<file path="config.mk">
export PLATFORM = ihp-sg13g2
export DESIGN_NAME = letc_core_timer
export DESIGN_NICKNAME = d
export VERILOG_FILES = /design/src/rtl/letc_core_timer.sv
export SDC_FILE = /design/constraint.sdc
export NUM_CORES = 1
export LEC_CHECK = 0
export BUFFER_PORTS_ARGS = -buffer_cell sg13g2_buf_4
export CAP_MARGIN = 30
export CORE_ASPECT_RATIO = 0.5
export CORE_MARGIN = 22
export CORE_UTILIZATION = 60
export DETAILED_ROUTE_END_ITERATION = 6
export GPL_TIMING_DRIVEN = 1
export PLACE_DENSITY = 0.81
export SLEW_MARGIN = 25
export SYNTH_ARGS = -nofsm -noshare
export SYNTH_HDL_FRONTEND = slang
export SYNTH_SLANG_ARGS = --single-unit
</file>
<file path="constraint.sdc">
create_clock -name clk -period 7.85 [get_ports clk]
set_input_delay 2.355 -clock clk [delete_from_list [all_inputs] [get_ports clk]]
set_output_delay 2.355 -clock clk [all_outputs]
set_load 0.1 [all_outputs]
</file>
<file path="src/rtl/letc_core_timer.sv">
// Machine timer: 64-bit mtime with prescaler, 64-bit mtimecmp, registered level IRQ,
// accessed through a single-outstanding 32-bit register request/response port.
module letc_core_timer #(
   parameter int unsigned PRESCALE_W   = 8,
   parameter logic [63:0] MTIMECMP_RST = 64'hFFFF_FFFF_FFFF_FFFF
) (
   input  logic        clk,
   input  logic        rst,
   input  logic        req_valid,
   output logic        req_ready,
   input  logic        req_we,
   input  logic [2:0]  req_addr,
   input  logic [31:0] req_wdata,
   output logic        rsp_valid,
   input  logic        rsp_ready,
   output logic [31:0] rsp_rdata,
   output logic        rsp_err,
   output logic        timer_irq_pending
);

   localparam logic [2:0] ADDR_MTIME_LO = 3'd0;
   localparam logic [2:0] ADDR_MTIME_HI = 3'd1;
   localparam logic [2:0] ADDR_CMP_LO   = 3'd2;
   localparam logic [2:0] ADDR_CMP_HI   = 3'd3;
   localparam logic [2:0] ADDR_CTRL     = 3'd4;
   localparam logic [2:0] ADDR_PRESCALE = 3'd5;

   typedef enum logic [0:0] {
      IDLE = 1'b0,
      RESP = 1'b1
   } state_t;

   state_t                state_q, state_d;
   logic                  req_ready_d;
   logic                  rsp_valid_d;
   logic [31:0]           rsp_rdata_d;
   logic                  rsp_err_d;
   logic                  irq_d;

   logic [63:0]           mtime_q, mtime_d;
   logic [63:0]           cmp_q, cmp_d;
   logic                  en_q, en_d;
   logic [PRESCALE_W-1:0] prescale_q, prescale_d;
   logic [PRESCALE_W-1:0] cnt_q, cnt_d;

   logic                  tick;
   logic                  accept;
   logic                  addr_err;
   logic [31:0]           rd_val;

   // Read mux sees pre-update register values
   always_comb begin
      rd_val = 32'd0;
      case (req_addr)
         ADDR_MTIME_LO: rd_val = mtime_q[31:0];
         ADDR_MTIME_HI: rd_val = mtime_q[63:32];
         ADDR_CMP_LO:   rd_val = cmp_q[31:0];
         ADDR_CMP_HI:   rd_val = cmp_q[63:32];
         ADDR_CTRL:     rd_val = {31'd0, en_q};
         ADDR_PRESCALE: rd_val = 32'(prescale_q);
         default:       rd_val = 32'd0;
      endcase
   end

   // Next-state, response capture, register writes and timer tick
   always_comb begin
      state_d     = state_q;
      req_ready_d = req_ready;
      rsp_valid_d = rsp_valid;
      rsp_rdata_d = rsp_rdata;
      rsp_err_d   = rsp_err;

      tick       = en_q && (cnt_q == prescale_q);
      mtime_d    = tick ? (mtime_q + 64'd1) : mtime_q;
      cnt_d      = en_q ? (tick ? '0 : (cnt_q + PRESCALE_W'(1))) : cnt_q;
      cmp_d      = cmp_q;
      en_d       = en_q;
      prescale_d = prescale_q;
      irq_d      = en_q && (mtime_q >= cmp_q);

      accept   = (state_q == IDLE) && req_valid;
      addr_err = (req_addr > ADDR_PRESCALE);

      case (state_q)
         IDLE: begin
            if (accept) begin
               state_d     = RESP;
               req_ready_d = 1'b0;
               rsp_valid_d = 1'b1;
               rsp_err_d   = addr_err;
               rsp_rdata_d = (req_we || addr_err) ? 32'd0 : rd_val;
               if (req_we) begin
                  // Written mtime half overrides the tick; the other half keeps its pre-tick value
                  case (req_addr)
                     ADDR_MTIME_LO: mtime_d = {mtime_q[63:32], req_wdata};
                     ADDR_MTIME_HI: mtime_d = {req_wdata, mtime_q[31:0]};
                     ADDR_CMP_LO:   cmp_d   = {cmp_q[63:32], req_wdata};
                     ADDR_CMP_HI:   cmp_d   = {req_wdata, cmp_q[31:0]};
                     ADDR_CTRL:     en_d    = req_wdata[0];
                     ADDR_PRESCALE: begin
                        prescale_d = PRESCALE_W'(req_wdata);
                        cnt_d      = '0;
                     end
                     default: ;
                  endcase
               end
            end
         end
         RESP: begin
            if (rsp_ready) begin
               state_d     = IDLE;
               req_ready_d = 1'b1;
               rsp_valid_d = 1'b0;
               rsp_rdata_d = 32'd0;
               rsp_err_d   = 1'b0;
            end
         end
         default: state_d = IDLE;
      endcase
   end

   // Control/response registers
   always_ff @(posedge clk or posedge rst) begin
      if (rst) begin
         state_q           <= IDLE;
         req_ready         <= 1'b1;
         rsp_valid         <= 1'b0;
         rsp_rdata         <= 32'd0;
         rsp_err           <= 1'b0;
         timer_irq_pending <= 1'b0;
      end else begin
         state_q           <= state_d;
         req_ready         <= req_ready_d;
         rsp_valid         <= rsp_valid_d;
         rsp_rdata         <= rsp_rdata_d;
         rsp_err           <= rsp_err_d;
         timer_irq_pending <= irq_d;
      end
   end

   // Timer datapath registers
   always_ff @(posedge clk or posedge rst) begin
      if (rst) begin
         mtime_q    <= 64'd0;
         cmp_q      <= MTIMECMP_RST;
         en_q       <= 1'b0;
         prescale_q <= '0;
         cnt_q      <= '0;
      end else begin
         mtime_q    <= mtime_d;
         cmp_q      <= cmp_d;
         en_q       <= en_d;
         prescale_q <= prescale_d;
         cnt_q      <= cnt_d;
      end
   end

endmodule

</file>
==> impl_metrics.toml, run 1 <==
[run_status]
status = "finished with violations"
violations = "fanout limit"

[cts]
cts_setup_buffers = 0
clk_latency_ps = 370
clock_path_buffers = 3
clk_pin_slew_ps = 30
clock-sinks = 182
numCtsBuffers = 49
htreeDepth = 5
cts_resized = 0
cts_tree = "done"
cts_hold_buf = 0
cts-root-buf = "buf_8"

[timing]
drv_fanout = 1
hold_ws_ps = 285.0
finalSetupViolCount = 0
relSlewSlack = 0.7939
finClkSkew_ps = 9.399
fin_crit_ps = 4147
fin_crit_sh = 0.5283
drv_slew = 0
hold_viol_final = 0
worst_pin_slew_ps = 516.7
fmax_mhz = 241.1
setup_tns_ps = 0
grt_setup_unrepaired = "false"

[drt]
drt-initial-drc-count = 932
antenna_left = 0
via_count = 11190
drcViolationCount = 0
dr.pass1.iters = 4
routed_wl_mm = 48.43
wl_per_cell_um = 31.49
vias_per_cell = 7.276

[finish]
final_cells = 1538
final_nets = 1570
final_common_cell = "o21ai_1"
fillers = 1601
diodes = 0
layout-drive-gt1-share = 0.08388
mostFrequentLayoutCells = "183 x o21ai_1, 182 x dfrbpq_1, 158 x nand2_1, 142 x buf_1, 100 x nor2_1"
syn2layout_area_growth_pct = 11.70

[synthesis]
yosysTopAreaCell = "dfrbpq_1"
yosys.cell_types.count = 32
synth-seq-cells = 182
synth-main-ff-cell = "dfrbpq_1"
syn_inst = 1410
synth_area_um2 = 20530
synthTopCellsByArea = "dfrbpq_1 43%, o21ai_1 8.1%, nand2_1 5.6%, a21oi_1 4.3%, buf_1 4.2%"
ys_seq_area_frac = 0.4343
synth_nets = 1450
synth_top_area_share = 0.4343
yosysWarnings = 1
synth.avg_cell_area_um2 = 14.56

[pwr]
ir_drop_uv = 3888
combinationalPowerShare = 0.184
power_density_nw_per_um2 = 141.5
power_leakage_nw = 812.3
clockPowerShare = 0.281
power.share.sequential = 0.534
p_switching_uw = 853.0
finalPower_mw = 3.246
p_sw_frac = 0.2628
p_int_mw = 2.392

[worst_hold_path]
hold_class = "flop to flop"
min_from = "rsp_rdata[19]"

[placement]
gp_congestion = 0.5670
port_buffers = 75
place_inst = 1479
post-dp-hpwl_mm = 36.99

[setup_path]
timing.rr.start = "mtime_q[1]"
crit_buf_inv = 8
critical_path.cell_chain = "buf_4 > buf_1 > buf_1 > inv_1 > nor2_1 > nand3_1 > buf_1 > buf_1 > buf_1 > buf_1 > o21ai_1"
slowest_stage = "nand3_1"
path_class = "input port to flop"
cp.arrival_ps = 4380
path_max_fanout = 8
cpMostUsedCell = "buf_1"
crit_path_start = "req_addr[1]"
end_kind = "flop"
cp-start-kind = "input port"
cp.required_ps = 8090
critPathTopFamily = "buffers and inverters"
cp_slowest_stage_delay_ps = 460

[die]
core-area_um2 = 33560
initial_core_util = 0.6118
rows = 34
die-area_um2 = 53420
die_h_um = 174.8
taps = 0
dieWidth_um = 305.6
io_pins = 76

[job]
maxCapViolCount = 0

[global_routing]
grt_start_max_net_pins = 17
first_global_vias = 10920
grt-ovfl-total = 0
antenna_found_initial = 0
grt_pass1_wl_mm = 75.67
grt_use_total = 0.1182
-- per-layer routing --
layer   share of wire  wire [um]  global-route usage  vias up
Metal1              -          -                   -     5338
Metal2           0.47      22890              0.2814     5252
Metal3           0.45      21690              0.1915      580
Metal4          0.074       3601            0.009225       21
Metal5         0.0052        252           0.0009628        -
-- cell usage after synthesis, types with 14 or more instances --
cell type  number
a21o_1         54
a221oi_1       56
a22oi_1        47
nand2_1       158
a21oi_1        97
and2_1         40
nand4_1        30
dfrbpq_1      182
and4_1         15
nor4_1         14
o21ai_1       183
buf_2          17
nand3_1        36
buf_1         118
mux2_1         17
nor2_1        100
nor3_1         41
xnor2_1        28
xor2_1         17
nand2b_1       36
inv_1          72
-- worst min-delay path, stage by stage, from the launching register on --
cell and delay [ps]:
dfrbpq_1 180, nand2_1 40, o21ai_1 40
-- area by class of cell --
type	instances	area, um2	area share
clock buffer	49	1504	0.06559
multi-input combinational	1008	9948	0.4338
inverter	72	391.9	0.01709
timing repair buffer	217	2119	0.09241
clock inverter	10	54.43	0.002373
sequential	182	8916	0.3888
-- sequential cells by signal (all words and copies together), names as in the netlist --
signal             flops
req_ready              1
rsp_valid              1
rsp_rdata             32
prescale_q             8
state_q                1
mtime_q               64
rsp_err                1
cnt_q                  8
cmp_q                 64
timer_irq_pending      1
en_q                   1
-- through the flow --
stage               worst slack (ps)  cell area (um2)    util
finish                          3703            22930  0.6834
global route                    3611            22930  0.6834
CTS                             3807            22930  0.6834
detailed placement              3414            21380  0.6369
global placement                3534            21380  0.6369
floorplan                       2197            20530       -
-- power groups by stage --
stage | logic (mW) | registers, mW | clock network [mW]
after floorplan | 0.482 | 1.68 | 0
after global placement | 0.557 | 1.73 | 0
after detailed placement | 0.580 | 1.74 | 0
after CTS | 0.587 | 1.73 | 0.913
after global routing | 0.651 | 1.75 | 0.954
final | 0.599 | 1.73 | 0.913
-- final timing paths --
| kind | end | slack (ps) | cells past startpoint |
|---|---|---|---|
| max in group asynchronous | rsp_rdata[22] | 4290 | 7 |
| min | rsp_rdata[19] | 290 | 2 |
| max reg2reg | mtime_q[63] | 4960 | 9 |
| min reg2reg | rsp_rdata[19] | 290 | 2 |
| max | cmp_q[53] | 3700 | 11 |
| min in group asynchronous | cmp_q[1] | 2340 | 2 |
-- logic make-up after synthesis --
group	count (synthesis)	synth area share
flops	182	0.4343
simple gates	508	0.2151
compound gates	437	0.2216
mux	18	0.01600
buf+inv	220	0.08122
xor+xnor	45	0.03182
(Power assumes the default switching activity.)
==> run 2: changes to the inputs <==
--- a/config.mk
+++ b/config.mk
@@ -5,6 +5,7 @@
 export SDC_FILE = /design/constraint.sdc
 export NUM_CORES = 1
 export LEC_CHECK = 0
+export ABC_AREA = 1
 export BUFFER_PORTS_ARGS = -buffer_cell sg13g2_buf_4
 export CAP_MARGIN = 30
 export CORE_ASPECT_RATIO = 0.5
==> constraint.sdc (replaced) <==
create_clock -name clk -period 4.29 [get_ports clk]
set_input_delay 1.287 -clock clk [delete_from_list [all_inputs] [get_ports clk]]
set_output_delay 1.287 -clock clk [all_outputs]
set_load 0.1 [all_outputs]
==> impl_metrics.toml, run 2 <==
[finish]
multi_input_area_um2 = 9233
diodes = 0
fillers = 1639
final_cells = 1710
regArea_um2 = 8916
syn2layout_area_growth_pct = 11.94
final_common_cell = "nand2_1"
final_nets = 1742
top_regs = "cmp_q: 64 flops, mtime_q: 64 flops, rsp_rdata: 32 flops"
fin_util = 0.6849
layout-drive-gt1-share = 0.09357
mostFrequentLayoutCells = "292 x nand2_1, 254 x inv_1, 225 x o21ai_1, 182 x dfrbpq_1, 118 x a22oi_1"

[drt]
drcViolationCount = 0
wl_per_cell_um = 28.48
routed_wl_mm = 48.70
antenna_left = 0
drt-initial-drc-count = 1055
dr.pass1.iters = 5
via_count = 11830
vias_per_cell = 6.916

[synthesis]
synth.avg_cell_area_um2 = 13.12
syn_inst = 1568
synth_common_cells = "292 x nand2_1, 245 x inv_1, 225 x o21ai_1"
yosysWarnings = 1
synth_area_um2 = 20570
synth-main-ff-cell = "dfrbpq_1"
yosys.cell_types.count = 34
synth_top_area_share = 0.4335
synth_nets = 1608
synthTopCellsByArea = "dfrbpq_1 43%, nand2_1 10%, o21ai_1 9.9%, inv_1 6.5%, a22oi_1 6.2%"
ys_seq_area_frac = 0.4335
synth-seq-cells = 182
yosysMostFrequentCell = "nand2_1"
yosysTopAreaCell = "dfrbpq_1"

[placement]
post-dp-hpwl_mm = 37.83
place_inst = 1651
gp_congestion = 0.5226
port_buffers = 75

[setup_path]
cp.required_ps = 4540
cp_slowest_stage_delay_ps = 260
cp-start-kind = "input port"
crit_cells = 13
crit_buf_inv = 6
critPathTopFamily = "buffers and inverters"
reg2reg_depth = 13
cp.arrival_ps = 3270
path_class = "input port to flop"
critical_path.cell_chain = "buf_4 > inv_1 > nor2_1 > nand2_1 > inv_1 > nand2_1 > inv_1 > nor2_1 > inv_1 > buf_1 > a21oi_1 > a221oi_1 > a21oi_1"
path_max_fanout = 8
end_kind = "flop"
slowest_stage = "nand2_1"
cpMostUsedCell = "inv_1"

[die]
die_h_um = 174.9
rows = 34
dieWidth_um = 305.9
io_pins = 76
taps = 0
initial_core_util = 0.6119
die-area_um2 = 53500
core-area_um2 = 33620

[cts]
clock-sinks = 182
cts_setup_buffers = 0
htreeDepth = 5
cts-root-buf = "buf_8"
cts_tree = "done"
clk_pin_slew_ps = 30
clk_latency_ps = 380
cts_resized = 0
cts_hold_buf = 0
clock_path_buffers = 3
numCtsBuffers = 49

[worst_hold_path]
hold_class = "flop to flop"
min_path_cells = 2

[timing]
drv_fanout = 1
grt_setup_unrepaired = "false"
worst_pin_slew_ps = 427.2
finClkSkew_ps = 6.990
hold_viol_final = 0
setup_tns_ps = 0
relSlewSlack = 0.8296
fin_crit_ps = 3018
finalSetupViolCount = 0
fin_crit_sh = 0.7036
drv_slew = 0
fmax_mhz = 331.3
hold_ws_ps = 293.3

[run_status]
violations = "fanout limit"
status = "finished with violations"

[pwr]
ir_drop_uv = 7980
power_leakage_nw = 806.2
finalPower_mw = 6.056
power_density_nw_per_um2 = 263.0

[job]
maxCapViolCount = 0

[global_routing]
antenna_found_initial = 0
grt-ovfl-total = 0
grt_start_max_net_pins = 17
grt_use_total = 0.1185
first_global_vias = 11350
grt_pass1_wl_mm = 76.38
==> run 2: cell count changes after synthesis, sizes merged, moves of 17 or more <==
cell and delta:
inv +182, nand2 +140, a22oi +71, a21o -52, a221oi -49, nand3 +44, buf -43, o21ai +42
and2 -36, a21oi -32, nor2 -19, mux2 -18, nand2b -17
==> run 2: stage by stage <==
stage,setup WS (ps),cell area [um2]
final,1272,23030
after global routing,1132,23030
after CTS,1379,23030
after detailed placement,988.5,21470
after global placement,1130,21470
after floorplan,1224,20570
==> run 2: worst reg2reg max path: cells and delay by family, from the launching register on <==
| family | cells | stage delay, ps |
|---|---|---|
| buffers and inverters | 1 | 160 |
| and+or+nand+nor | 11 | 1860 |
| AOI/OAI and AO/OA | 1 | 90 |
| DFF | 1 | 310 |
==> run 2: path summary, 6_finish.rpt <==
path / start / to / slack [ps]
worst max-delay path: req_valid / mtime_q[39] / 1270
max in group asynchronous: rst / cmp_q[50] / 2000
worst min-delay path: cmp_q[49] / cmp_q[49] / 290
worst max register to register: en_q / mtime_q[36] / 1750
min in group asynchronous: rst / cnt_q[3] / 1200
worst min register to register: cmp_q[49] / cmp_q[49] / 290
==> run 2: report_power, final <==
| group | internal (mW) | switching [mW] |
|---|---|---|
| clock network | 1.11 | 0.571 |
| registers | 2.86 | 0.325 |
| logic | 0.409 | 0.776 |
| total | 4.38 | 1.67 |
==> run 2: area by class of cell <==
cell class | instances | area share
inverter | 254 | 0.06114
sequential | 182 | 0.3872
timing repair buffer | 188 | 0.08304
clock inverter | 10 | 0.002364
multi-input combinational | 1027 | 0.4010
clock buffer | 49 | 0.06532
==> run 2: layer usage <==
layer	GRT usage	up-vias	wire [um]
Metal1	-	5619	-
Metal5	0.001786	-	441
Metal4	0.003544	31	3383
Metal2	0.2827	5484	22740
Metal3	0.1952	692	22130
==> run 2: cells by family (layout without fill, tap and decap cells) <==
logic type / Yosys count / count (layout) / share of synthesized area
simple gates: 590 / 590 / 0.2383
compound gates: 417 / 417 / 0.1963
buf+inv: 359 / 501 / 0.1178
flops: 182 / 182 / 0.4335
xor+xnor: 20 / 20 / 0.01411
==> run 3: changes to the inputs <==
--- a/config.mk
+++ b/config.mk
@@ -10,10 +10,10 @@
 export CAP_MARGIN = 30
 export CORE_ASPECT_RATIO = 0.5
 export CORE_MARGIN = 22
-export CORE_UTILIZATION = 60
+export CORE_UTILIZATION = 55
 export DETAILED_ROUTE_END_ITERATION = 6
 export GPL_TIMING_DRIVEN = 1
-export PLACE_DENSITY = 0.81
+export PLACE_DENSITY = 0.78
 export SLEW_MARGIN = 25
 export SYNTH_ARGS = -nofsm -noshare
 export SYNTH_HDL_FRONTEND = slang
==> constraint.sdc (replaced) <==
create_clock -name clk -period 2.7 [get_ports clk]
set_input_delay 0.81 -clock clk [delete_from_list [all_inputs] [get_ports clk]]
set_output_delay 0.81 -clock clk [all_outputs]
set_load 0.1 [all_outputs]
==> impl_metrics.toml, run 3 (synthesis gave the netlist of run 2 again) <==
[timing]
finClkSkew_ps = 6.080
drv_slew = 0
fmax_mhz = 419.4
grt_setup_unrepaired = "false"
fin_crit_sh = 0.8831
finalSetupViolCount = 0
drv_fanout = 1
hold_ws_ps = 294.1
setup_tns_ps = 0
hold_viol_final = 0
relSlewSlack = 0.8228
worst_pin_slew_ps = 444.4
fin_crit_ps = 2384

[drt]
wl_per_cell_um = 28.27
antenna_left = 0
metal3_length_mm = 22.49
routed_wl_mm = 48.93
dr.pass1.iters = 4
wl_metal4_mm = 3.112
via_count = 11630
metal2Wirelength_mm = 23.20
highest_layer = "Metal5"
drcViolationCount = 0
drt-initial-drc-count = 813
vias_per_cell = 6.720

[cts]
cts_resized = 0
cts_hold_buf = 0
clk_pin_slew_ps = 30
clock_path_buffers = 3
clock-sinks = 182
htreeDepth = 5
cts_setup_buffers = 0
cts_tree = "done"
clk_latency_ps = 370
cts-root-buf = "buf_8"
numCtsBuffers = 49

[die]
initial_core_util = 0.5693
io_pins = 76
die_h_um = 180.8
dieWidth_um = 317.5
taps = 0
core-area_um2 = 36130
die-area_um2 = 57390
rows = 35

[pwr]
power_density_nw_per_um2 = 414.3
power_leakage_nw = 946.9
ir_drop_uv = 31180
finalPower_mw = 9.623

[finish]
syn2layout_area_growth_pct = 12.90
final_common_cell = "nand2_1"
fillers = 1868
top_regs = "cmp_q: 64 flops, mtime_q: 64 flops, rsp_rdata: 32 flops"
layout-drive-gt1-share = 0.1005
diodes = 0
final_nets = 1763
mostFrequentLayoutCells = "292 x nand2_1, 254 x inv_1, 225 x o21ai_1, 182 x dfrbpq_1"
fin_area_um2 = 23230

[global_routing]
grt_pass1_wl_mm = 77.03
first_global_vias = 11510
grt_use_total = 0.1097
grt_start_max_net_pins = 17
antenna_found_initial = 0
grt-ovfl-total = 0

[placement]
port_buffers = 75
gp_congestion = 0.4978
placed_cell_area_um2 = 21670
post-dp-hpwl_mm = 38.30

[setup_path]
cp-start-kind = "flop"
end_kind = "flop"
path_max_fanout = 4
rrSetupSlack_ps = 320
cp.arrival_ps = 2640
path_class = "flop to flop"
cp.required_ps = 2950

[worst_hold_path]
hold_class = "flop to flop"

[job]
maxCapViolCount = 0

[run_status]
status = "finished with violations"
violations = "fanout limit"
-- run 3: through the flow --
step | utilization | setup slack (ps) | instances
6_report | 0.6428 | 315.6 | 1731
5_1_grt | 0.6428 | 155.9 | 1731
2_1_floorplan | - | 110.9 | 1568
4_1_cts | 0.6428 | 410.9 | 1731
3_5_place_dp | 0.5996 | 338.2 | 1672
3_3_place_gp | 0.5996 | 386.4 | 1672
-- run 3: critical path, stage by stage (launching register included) --
cell      delay [ps]
dfrbpq_1         240
inv_1            130
a21oi_1          100
nand2_1           70
nor2_1            60
nor2b_1          270
nand3_1          240
nor3_1           280
nand2b_1         210
nor4_1           190
buf_1            160
inv_1             50
nor3_1           120
o21ai_1          100
nand3_1           50
-- run 3: metal layers --
layer | global-route usage | vias to the layer above
Metal5 | 0 | -
Metal4 | 0.004156 | 22
Metal3 | 0.1835 | 570
Metal2 | 0.2595 | 5381
Metal1 | - | 5659
-- run 3: final cells by class --
type,instances,area [um2],share of cell area
repair buffers,209,2110,0.09085
flip-flops and latches,182,8916,0.3839
inverters,254,1408,0.06062
multi-input cells,1027,9233,0.3975
clock buffers,49,1504,0.06476
clock inverters,10,54.43,0.002344
-- run 3: power by group --
group	total, mW	internal (mW)	switching (mW)
clock network	2.67	1.77	0.900
registers	5.05	4.54	0.506
logic	1.90	0.660	1.24
total	9.62	6.97	2.65
-- run 3: path summary, 6_finish.rpt --
kind | start | to | cells after the start
min | rsp_err | rsp_err | 2
max reg2reg | en_q | mtime_q[33] | 14
min reg2reg | rsp_err | rsp_err | 2
min in group asynchronous | rst | timer_irq_pending | 3
max in group asynchronous | rst | rsp_rdata[21] | 5
max | en_q | mtime_q[33] | 14
